--- src/rtl/ras_checkpoint_q.sv ---
// ras_checkpoint_q: tagged RAS idx/cnt checkpoints, restored on mispredict into a registered RAS update.
module ras_checkpoint_q #(
  parameter int DEPTH = 16,
  parameter int IDX_W = 3,
  parameter int RAS_ENTRIES = 2**IDX_W,
  parameter int CNT_W = $clog2(RAS_ENTRIES + 1),
  localparam int TW = $clog2(DEPTH)
) (
  input  logic             CLK,
  input  logic             nRST,
  input  logic             enq_valid,
  input  logic [IDX_W-1:0] enq_ras_idx,
  input  logic [CNT_W-1:0] enq_ras_cnt,
  output logic             enq_ready,
  output logic [TW-1:0]    enq_tag,
  input  logic             commit_valid,
  input  logic             restore_valid,
  input  logic [TW-1:0]    restore_tag,
  input  logic [1:0]       restore_op,
  output logic             update_valid,
  output logic [IDX_W-1:0] update_ras_idx,
  output logic [CNT_W-1:0] update_ras_cnt
);
  logic [IDX_W-1:0] idx_mem_q [DEPTH];
  logic [CNT_W-1:0] cnt_mem_q [DEPTH];
  logic [TW:0]      head_q, head_d, tail_q, tail_d, count;
  logic [TW-1:0]    off;
  logic             empty, full, live, enq_fire, commit_fire;
  logic [IDX_W-1:0] s_idx, r_idx;
  logic [CNT_W-1:0] s_cnt, c_pop, r_cnt;
  always_comb begin
    count = tail_q - head_q;
    empty = count == '0;
    full = count[TW];
    enq_ready = !full && !restore_valid;
    enq_tag = tail_q[TW-1:0];
    enq_fire = enq_valid && enq_ready;
    commit_fire = commit_valid && !empty;
    off = restore_tag - head_q[TW-1:0];
    live = restore_valid && ({1'b0, off} < count);
    s_idx = idx_mem_q[restore_tag];
    s_cnt = cnt_mem_q[restore_tag];
    // pop is applied before push so link+ret leaves idx unchanged and cnt saturates correctly
    r_idx = s_idx + IDX_W'(restore_op[0]) - IDX_W'(restore_op[1]);
    c_pop = (restore_op[1] && s_cnt != '0) ? s_cnt - CNT_W'(1) : s_cnt;
    r_cnt = (restore_op[0] && c_pop != CNT_W'(RAS_ENTRIES)) ? c_pop + CNT_W'(1) : c_pop;
    head_d = head_q + {{TW{1'b0}}, commit_fire};
    tail_d = live ? head_q + {1'b0, off} + (TW+1)'(1) : tail_q + {{TW{1'b0}}, enq_fire};
  end
  always_ff @(posedge CLK or negedge nRST)
    if (!nRST) begin
      head_q <= '0;
      tail_q <= '0;
      update_valid <= 1'b0;
      update_ras_idx <= '0;
      update_ras_cnt <= '0;
    end else begin
      head_q <= head_d;
      tail_q <= tail_d;
      update_valid <= live;
      if (live) begin
        update_ras_idx <= r_idx;
        update_ras_cnt <= r_cnt;
      end
    end
  always_ff @(posedge CLK)
    if (enq_fire) begin
      idx_mem_q[tail_q[TW-1:0]] <= enq_ras_idx;
      cnt_mem_q[tail_q[TW-1:0]] <= enq_ras_cnt;
    end
endmodule

--- config.mk ---
export PLATFORM = asap7
export DESIGN_NAME = ras_checkpoint_q
export DESIGN_NICKNAME = d
export VERILOG_FILES = /design/src/rtl/ras_checkpoint_q.sv
export SDC_FILE = /design/constraint.sdc
export NUM_CORES = 1
export LEC_CHECK = 0
export BUFFER_PORTS_ARGS = -buffer_cell BUFx2_ASAP7_75t_R
export CAP_MARGIN = 10
export CORE_MARGIN = 1
export CORE_UTILIZATION = 50
export CORNER = BC
export CTS_CLUSTER_SIZE = 16
export DETAILED_ROUTE_END_ITERATION = 7
export GPL_TIMING_DRIVEN = 0
export MAX_ROUTING_LAYER = M5
export PLACE_DENSITY = 0.77
export SKIP_LAST_GASP = 1
export SLEW_MARGIN = 15
export SYNTH_ARGS = -nofsm -noshare
export SYNTH_HDL_FRONTEND = slang
export SYNTH_SLANG_ARGS = --single-unit
--- constraint.sdc ---
# times in ps, capacitances in fF
create_clock -name CLK -period 350 [get_ports CLK]
set_input_delay 17.5 -clock CLK [delete_from_list [all_inputs] [get_ports CLK]]
set_output_delay 17.5 -clock CLK [all_outputs]
set_load 10 [all_outputs]
==> flow_summary.json, run 1 <==
{
  "grt_pass1_wl_um": 3250,
  "routed_wl_um": 2090,
  "num_vias": 7049,
  "area_growth_pct": 12.5,
  "n_antenna_cell": 0,
  "first_global_vias": 6254,
  "layout_min_cycle_time_ps": 334,
  "tns_ps": 0,
  "via_per_inst": 7.34,
  "avgSynthCellArea_um2": 0.133,
  "globalRouteOverflowTotal": 0,
  "min_path_type": "in2reg",
  "setup.worst_path.class": "reg2reg",
  "drv_cap": 0,
  "yosys_warnings": 1,
  "placedCellCount": 904,
  "critPathCaptureType": "flop",
  "dieHeight_um": 16.2,
  "critPathRequiredTime_ps": 402,
  "ys_async_sr_fraction": 0.138,
  "worst_slew_pin_slew_ps": 76.4,
  "htreeDepth": 4,
  "ys_seq_elements": 130,
  "cts_tree": "done",
  "slew_headroom": 0.761,
  "cts_buffers": 17,
  "synth_area_um2": 101,
  "drv_slew": 0,
  "syn_inst": 759,
  "synthFlopType": "DFFHQNx1",
  "avgRoutedWirePerCell_um": 2.17,
  "dr.first_iter.drc_count": 129,
  "synth_xor_area_frac": 0.0435,
  "final_nets": 868,
  "ir_drop_mv": 8.72,
  "die_w_um": 16.2,
  "leakagePower_uw": 0.0724,
  "crit_fanout": 10,
  "dp_hpwl_um": 1520,
  "grt_max_degree": 19,
  "remaining_drc_errors": 0,
  "first_pass_iters": 4,
  "status": "finished clean",
  "cts.sinks": 130,
  "synth_top_cell_by_area": "DFFHQNx1",
  "finClkSkew_ps": 3.87,
  "ioPinCount": 31,
  "dieArea_um2": 264,
  "yosysUniqueCellTypes": 43,
  "critical_path_arrival_ps": 386,
  "powerDensity_nw_per_um2": 29100,
  "yosys.area_share.simple": 0.220,
  "place_congestion": 0.628,
  "synth-compound-area-share": 0.257,
  "ys_seq_area_frac": 0.390,
  "final_util": 0.572,
  "yosys-top-cells-area": "DFFHQNx1, NAND2x1, OA21x2",
  "max_freq_mhz": 2990,
  "synth_fa_ha_area_frac": 0.0119,
  "core_um2": 199,
  "path_clk_slew_ps": 11,
  "synth_top_area_frac": 0.322,
  "rsz0062_at_grt": "false",
  "setup_viol": 0,
  "ant_nets": 0,
  "initial_utilization": 0.508,
  "clock_path_buffers": 2,
  "post-route-period-util": 0.955,
  "synth_comb_area_leader": "compound AO/OA/AOI/OAI gates",
  "clockRootBuffer": "BUFx4",
  "fin_cells": 960,
  "hold_viol_final": 0,
  "drive_above_1_share": 0.417,
  "startpoint_type": "flop",
  "num_rows": 52,
  "grt_use_total": 0.128,
  "clk_latency_ps": 62,
  "io_buffers": 24
}
synth_stat cells (all sizes together) (5+ instances only):
library cell and count:
XOR2 10, INV 58, DFFASRHQN 18, NOR2 15, OA21 88, OR2 6
OA211 33, AO221 11, AOI21 8, DFFHQN 112, AND2 34, OA33 6
XNOR2 17, AO21 59, BUF 59, NAND2 133, OR3 7, AND4 5
OAI21 5, AND3 37
area by class of cell:
cell class | instances | area (um2)
plain buffers | 59 | 5.13
well taps | 104 | 3.03
clock buffers | 27 | 5.00
tie cells | 18 | 0.787
clock inverters | 2 | 0.146
multi-input cells | 511 | 54.0
fillers | 1056 | 85.4
repair buffers | 51 | 3.73
inverters | 58 | 2.70
flip-flops and latches | 130 | 39.5
critical path: stages (launching register included):
cell and delay (ps):
DFFASRHQNx1 56, INVx1 31, FAx1 26, MAJx2 30, MAJx2 23, XOR2x2 30
AND4x1 40, NAND2x1 28, BUFx3 29, NAND2x1 10, OA21x2 16
logic make-up after synthesis:
kind of cell    count (synthesis)
simple gates                  245
compound gates                232
flops                         130
buf+inv                       117
xor+xnor                       27
fa+ha+maj                       7
other cells                     1
per-layer routing:
layer  routed length (um)  up-vias  global-route usage
M4                    194       36              0.0247
M6                      0        0                   -
M5                     27        0              0.0175
M3                   1010      405               0.196
M7                      0        -                   -
M2                    852     3890               0.238
M1                      -     2718                   -
placed cells by master, fill, tap and decap left out, types with 5 or more instances in the layout:
cell / n
NAND2x1: 129
DFFHQNx1: 112
OA21x2: 88
BUFx2: 82
AO21x1: 59
INVx1: 50
AND3x1: 37
OA211x2: 33
AND2x2: 30
BUFx3: 23
DFFASRHQNx1: 18
TIEHIx1: 18
BUFx10: 16
NOR2x1: 15
XNOR2x2: 13
AO221x1: 11
XOR2x2: 9
AOI21x1: 8
BUFx6f: 7
INVx2: 7
OR3x1: 7
OR2x2: 6
OA33x2: 6
OAI21x1: 5
AND4x1: 5
BUFx4f: 5
report_power, final:
part	switching, uW	total [uW]	leakage, uW	internal (uW)
clock network	220	610	0.00474	390
logic	746	1540	0.0498	799
registers	163	1160	0.0179	997
total	1130	3310	0.0724	2190
timing repair:
item	4_1_cts	5_1_grt
setup buffers	1	0
hold buffers	25	1
pin swaps	1	0
endpoints found under the setup margin	5	7
gates resized for setup	0	1
endpoints found under the hold margin	64	1
through the flow:
stage	total power [uW]	hold slack [ps]	worst slack (ps)	instance area (um2)
floorplan	2540	0.597	29.9	102
global placement	2680	25.4	2.11	107
detailed placement	2700	25.0	-5.22	107
CTS	3310	1.27	9.32	114
global route	3410	1.11	5.19	114
finish	3310	2.68	15.8	114
final timing paths:
check                                     startpoint                   endpoint  slack, ps  cells after the start
max                              tail_q[1]$_DFF_PN0_  cnt_mem_q[2][2]$_DFFE_PP_         16                     10
min in group asynchronous                       nRST        head_q[0]$_DFF_PN0_          8                      5
max reg2reg                      tail_q[1]$_DFF_PN0_  cnt_mem_q[2][2]$_DFFE_PP_         16                     10
min                                   enq_ras_idx[2]  idx_mem_q[9][2]$_DFFE_PP_          3                      5
max in group asynchronous                       nRST        tail_q[3]$_DFF_PN0_        323                      5
min reg2reg                idx_mem_q[8][2]$_DFFE_PP_  idx_mem_q[8][2]$_DFFE_PP_         36                      1
registers in the layout (all words and copies together) (netlist names):
| name | count |
|---|---|
| update_valid | 1 |
| tail_q | 5 |
| cnt_mem_q | 64 |
| update_ras_idx | 3 |
| head_q | 5 |
| update_ras_cnt | 4 |
| idx_mem_q | 48 |
Note: power is estimated with default switching activity, not from simulation.
==> run 2: changes to the inputs <==
--- a/config.mk
+++ b/config.mk
@@ -15,6 +15,7 @@
 export GPL_TIMING_DRIVEN = 0
 export MAX_ROUTING_LAYER = M5
 export PLACE_DENSITY = 0.77
+export REMOVE_ABC_BUFFERS = 1
 export SKIP_LAST_GASP = 1
 export SLEW_MARGIN = 15
 export SYNTH_ARGS = -nofsm -noshare
==> run 2 against run 1 <==
  * Maximum frequency fell by 3.7%
  * Register-to-register slack got worse by 13 ps
  * Setup slack got worse by 13 ps
  * Utilization fell by 1.7 points
  * Clock skew rose by 0.44 ps
  * Flip-flop and latch count did not move
  * Hold slack improved by 2.4 ps
  * Sequential share of layout area rose by 1.1 points
==> flow_summary.json, run 2 (synthesis results as in run 1) <==
{
  "cts_buffers": 17,
  "initial_utilization": 0.508,
  "largest_reg_flops": 64,
  "avgRoutedWirePerCell_um": 2.05,
  "fin_cells": 920,
  "placedCellCount": 851,
  "first_pass_iters": 4,
  "status": "finished clean",
  "first_global_vias": 6108,
  "slew_headroom": 0.219,
  "remaining_drc_errors": 0,
  "worst_slew_pin_slew_ps": 250,
  "setup.worst_path.class": "reg2reg",
  "crit_top_cell": "NAND2x1",
  "dr.first_iter.drc_count": 150,
  "pre_cts_slack_ps": -146,
  "via_per_inst": 7.32,
  "layout_min_cycle_time_ps": 347,
  "place_congestion": 0.616,
  "clk_latency_ps": 63,
  "post-route-period-util": 0.992,
  "design_area_um2": 111,
  "num_vias": 6733,
  "final_common_cell": "NAND2x1",
  "seq_area_um2": 39.5,
  "critPathSlowestCell": "DFFASRHQNx1",
  "drv_slew": 0,
  "dp_hpwl_um": 1220,
  "routed_wl_um": 1890,
  "critical_path_arrival_ps": 400,
  "wl_m3_um": 925,
  "wl_m2_um": 778,
  "finClkSkew_ps": 4.31,
  "crit_fanout": 19,
  "grt_use_total": 0.116,
  "clock_path_buffers": 2,
  "rsz0062_at_grt": "true",
  "m4_length_um": 167,
  "total_power_uw": 3250,
  "num_rows": 52,
  "multiInputGateArea_um2": 54.1,
  "dieArea_um2": 264,
  "final_nets": 826,
  "hold_viol_final": 0,
  "cts_tree": "done",
  "area_growth_pct": 9.11,
  "path_clk_slew_ps": 11,
  "fillers": 966,
  "setup_viol": 0,
  "n_antenna_cell": 0,
  "fin_ws_ps": 2.94,
  "powerDensity_nw_per_um2": 29400,
  "cts.sinks": 130,
  "critPathCaptureType": "flop",
  "clockRootBuffer": "BUFx4",
  "globalRouteOverflowTotal": 0,
  "die_w_um": 16.2,
  "grt_max_degree": 79,
  "critPathRequiredTime_ps": 403,
  "drv_cap": 0,
  "ioPinCount": 31,
  "placed_area_um2": 102,
  "htreeDepth": 4,
  "mostFrequentLayoutCells": "NAND2x1, DFFHQNx1, OA21x2",
  "leakagePower_uw": 0.0687,
  "crit_chain": "INVx2 -> NAND2x1 -> FAx1 -> MAJx2 -> MAJx2 -> XOR2x2 -> AND4x2 -> NAND2x1 -> NAND2x1 -> OA21x2",
  "io_buffers": 30,
  "max_freq_mhz": 2880,
  "drive_above_1_share": 0.393,
  "dieHeight_um": 16.2,
  "core_um2": 199,
  "grt_pass1_wl_um": 3030,
  "startpoint_type": "flop",
  "critPathMaxStageDelay_ps": 61,
  "ant_nets": 0,
  "ir_drop_mv": 8.52,
  "min_path_type": "in2reg"
}
run 2: power by group:
group / switching (uW) / leakage, uW / total (uW) / internal, uW
combinational: 701 / 0.0462 / 1460 / 759
sequential: 188 / 0.0179 / 1180 / 996
clock: 249 / 0.00465 / 601 / 352
run 2: final cells by class:
type | instances | area share
multi-input combinational | 511 | 0.490
sequential | 130 | 0.357
timing repair buffer | 68 | 0.0460
clock buffer | 21 | 0.0379
tap | 104 | 0.0274
inverter | 58 | 0.0247
clock inverter | 10 | 0.0100
tie | 18 | 0.00712
run 2: per-layer routing:
metal,track usage,share of wire,up-vias
M1,-,-,2635
M2,0.216,0.41,3723
M3,0.177,0.49,355
M4,0.0255,0.088,20
M5,0.0146,0.0090,0
M6,-,0,0
M7,-,0,-
run 2: final timing paths:
kind / start / to / slack, ps / depth (start not counted)
worst max-delay path: head_q[0]$_DFF_PN0_ / idx_mem_q[0][1]$_DFFE_PP_ / 3 / 10
worst min-delay path: commit_valid / head_q[0]$_DFF_PN0_ / 5 / 6
worst max register to register: head_q[0]$_DFF_PN0_ / idx_mem_q[0][1]$_DFFE_PP_ / 3 / 10
worst min register to register: idx_mem_q[8][0]$_DFFE_PP_ / idx_mem_q[8][0]$_DFFE_PP_ / 36 / 1
max in group asynchronous: nRST / update_valid$_DFF_PN0_ / 324 / 5
min in group asynchronous: nRST / head_q[0]$_DFF_PN0_ / 7 / 5
run 2: per-stage QoR:
stage | hold WS, ps | TNS, ps | utilization
global placement | 25.1 | -1906 | 0.512
CTS | 0.389 | 0 | 0.553
detailed placement | 25.2 | -2021 | 0.512
global route | 2.10 | -44.3 | 0.554
finish | 5.10 | 0 | 0.554
floorplan | 0.597 | -157 | -
run 2: critical path, delay by kind of cell (launching register included):
kind            cells  cell delay, ps
flops               1              61
compound gates      1              17
simple gates        4             125
xor+xnor            1              30
fa+ha+maj           3              79
buf+inv             1              14
run 2: timing repair:
item                                   CTS  global route
setup endpoints to repair               58            23
pin swaps                                2             0
setup buffers                            3             0
hold buffers                            34             1
endpoints found under the hold margin  140             1
resized for setup                        5             5
==> run 3: changes to the inputs <==
==> constraint.sdc (replaced) <==
# times in ps, capacitances in fF
create_clock -name CLK -period 400 [get_ports CLK]
set_input_delay 20 -clock CLK [delete_from_list [all_inputs] [get_ports CLK]]
set_output_delay 20 -clock CLK [all_outputs]
set_load 10 [all_outputs]
==> run 3 against run 2 <==
  * Via count fell by 1.3%
  * Maximum frequency is 8.0% lower
  * Hold slack got worse by 3.9 ps
  * Critical endpoint unchanged
  * Largest cell class unchanged
==> flow_summary.json, run 3 (synthesis results as in run 1) <==
{
  "m4_length_um": 151,
  "min_path_type": "in2reg",
  "cts.sinks": 130,
  "layout_min_cycle_time_ps": 377,
  "cp_top_family": "simple AND/OR/NAND/NOR gates",
  "hold_depth": 3,
  "path_buf_inv": 1,
  "mostFrequentLayoutCells": "NAND2x1, DFFHQNx1, OA21x2",
  "die_w_um": 16.2,
  "grt_max_degree": 79,
  "crit_fanout": 19,
  "wl_m3_um": 911,
  "total_power_uw": 2830,
  "post-route-period-util": 0.943,
  "cp.depth": 10,
  "clock_path_buffers": 2,
  "multiInputGateArea_um2": 54.0,
  "rsz0062_at_grt": "false",
  "tns_ps": 0,
  "critPathRequiredTime_ps": 453,
  "area_growth_pct": 8.09,
  "critPathSlowestCell": "AND4x1",
  "dr.first_iter.drc_count": 144,
  "setup_viol": 0,
  "dieArea_um2": 264,
  "max_freq_mhz": 2650,
  "drive_above_1_share": 0.379,
  "globalRouteOverflowTotal": 0,
  "final_common_cell": "NAND2x1",
  "hold_viol_final": 0,
  "n_antenna_cell": 0,
  "seq_area_um2": 39.5,
  "num_rows": 52,
  "reg2reg_depth": 10,
  "first_pass_iters": 4,
  "critPathMaxStageDelay_ps": 67,
  "initial_utilization": 0.508,
  "routed_wl_um": 1870,
  "cts_buffers": 17,
  "path_clk_slew_ps": 13,
  "crit_top_cell": "NAND2x1",
  "grt_pass1_wl_um": 3000,
  "clk_latency_ps": 63,
  "critPathCaptureType": "flop",
  "htreeDepth": 4,
  "finClkSkew_ps": 4.09,
  "dieHeight_um": 16.2,
  "grt_use_total": 0.114,
  "place_congestion": 0.616,
  "drv_cap": 0,
  "crit_chain": "INVx2 -> NAND2x1 -> FAx1 -> MAJx2 -> MAJx2 -> XOR2x2 -> AND4x1 -> NAND2x1 -> NAND2x1 -> OA21x2",
  "dp_hpwl_um": 1220,
  "fillers": 968,
  "status": "finished clean",
  "num_vias": 6646,
  "cts_tree": "done",
  "worst_slew_pin_slew_ps": 262,
  "via_per_inst": 7.31,
  "slew_headroom": 0.180,
  "pre_cts_slack_ps": -98.6,
  "avgRoutedWirePerCell_um": 2.05,
  "critical_path_arrival_ps": 430,
  "drv_slew": 0,
  "powerDensity_nw_per_um2": 25900,
  "largest_reg_flops": 64,
  "core_um2": 199,
  "first_global_vias": 6023,
  "final_util": 0.549,
  "io_buffers": 30,
  "final_nets": 815,
  "fin_ws_ps": 22.7,
  "setup.worst_path.class": "reg2reg",
  "wl_m2_um": 786,
  "leakagePower_uw": 0.0680,
  "ir_drop_mv": 7.90,
  "startpoint_type": "flop",
  "clockRootBuffer": "BUFx4",
  "remaining_drc_errors": 0,
  "ant_nets": 0,
  "ioPinCount": 31
}
==> run 3: changes by cell type in the layout (fill, tap and decap cells not counted), sizes merged <==
cell / delta
BUF: -11
==> run 3: power by group <==
part / leakage (uW) / internal [uW] / total, uW / switching (uW)
Sequential: 0.0179 / 872 / 1040 / 164
Combinational: 0.0454 / 662 / 1270 / 610
Clock: 0.00465 / 308 / 526 / 218
==> run 3: final cells by class <==
cell class,instances,share of cell area
inverter,58,0.0248
multi-input combinational,511,0.493
sequential,130,0.361
clock inverter,10,0.0101
clock buffer,21,0.0382
timing repair buffer,57,0.0386
tie,18,0.00719
tap,104,0.0277
==> run 3: tightest hold or removal path: stages <==
cell	delay [ps]
BUFx2	10
BUFx2	23
OA21x2	21
==> run 3: final timing paths <==
kind / from / to / slack, ps
max: head_q[0]$_DFF_PN0_ / idx_mem_q[0][1]$_DFFE_PP_ / 23
min: enq_ras_cnt[3] / cnt_mem_q[6][3]$_DFFE_PP_ / 1
max reg2reg: head_q[0]$_DFF_PN0_ / idx_mem_q[0][1]$_DFFE_PP_ / 23
min reg2reg: idx_mem_q[0][0]$_DFFE_PP_ / idx_mem_q[0][0]$_DFFE_PP_ / 36
max in group asynchronous: nRST / update_valid$_DFF_PN0_ / 372
min in group asynchronous: nRST / head_q[1]$_DFF_PN0_ / 10
==> run 3: metrics by stage <==
step / instance area, um2 / cells / hold slack, ps
2_1_floorplan: 96.9 / 717 / 3.10
3_5_place_dp: 102 / 851 / 27.7
4_1_cts: 109 / 904 / 0.349
6_report: 109 / 909 / 1.16
5_1_grt: 109 / 909 / 0.0317
3_3_place_gp: 102 / 851 / 27.6
==> run 3: layer usage <==
metal,track usage,up-vias,share of wire
M3,0.173,307,0.49
M6,-,0,0
M5,0.0143,0,0.0086
M1,-,2613,-
M4,0.0254,16,0.081
M2,0.215,3710,0.42
M7,-,-,0
==> run 3: repair_timing <==
action / 4_1_cts / 5_1_grt
setup buffers: 0 / 4
pin swaps: 0 / 2
hold endpoints to repair: 131 / 2
resized for setup: 1 / 2
hold buffers: 22 / 1
setup endpoints to repair: 12 / 12
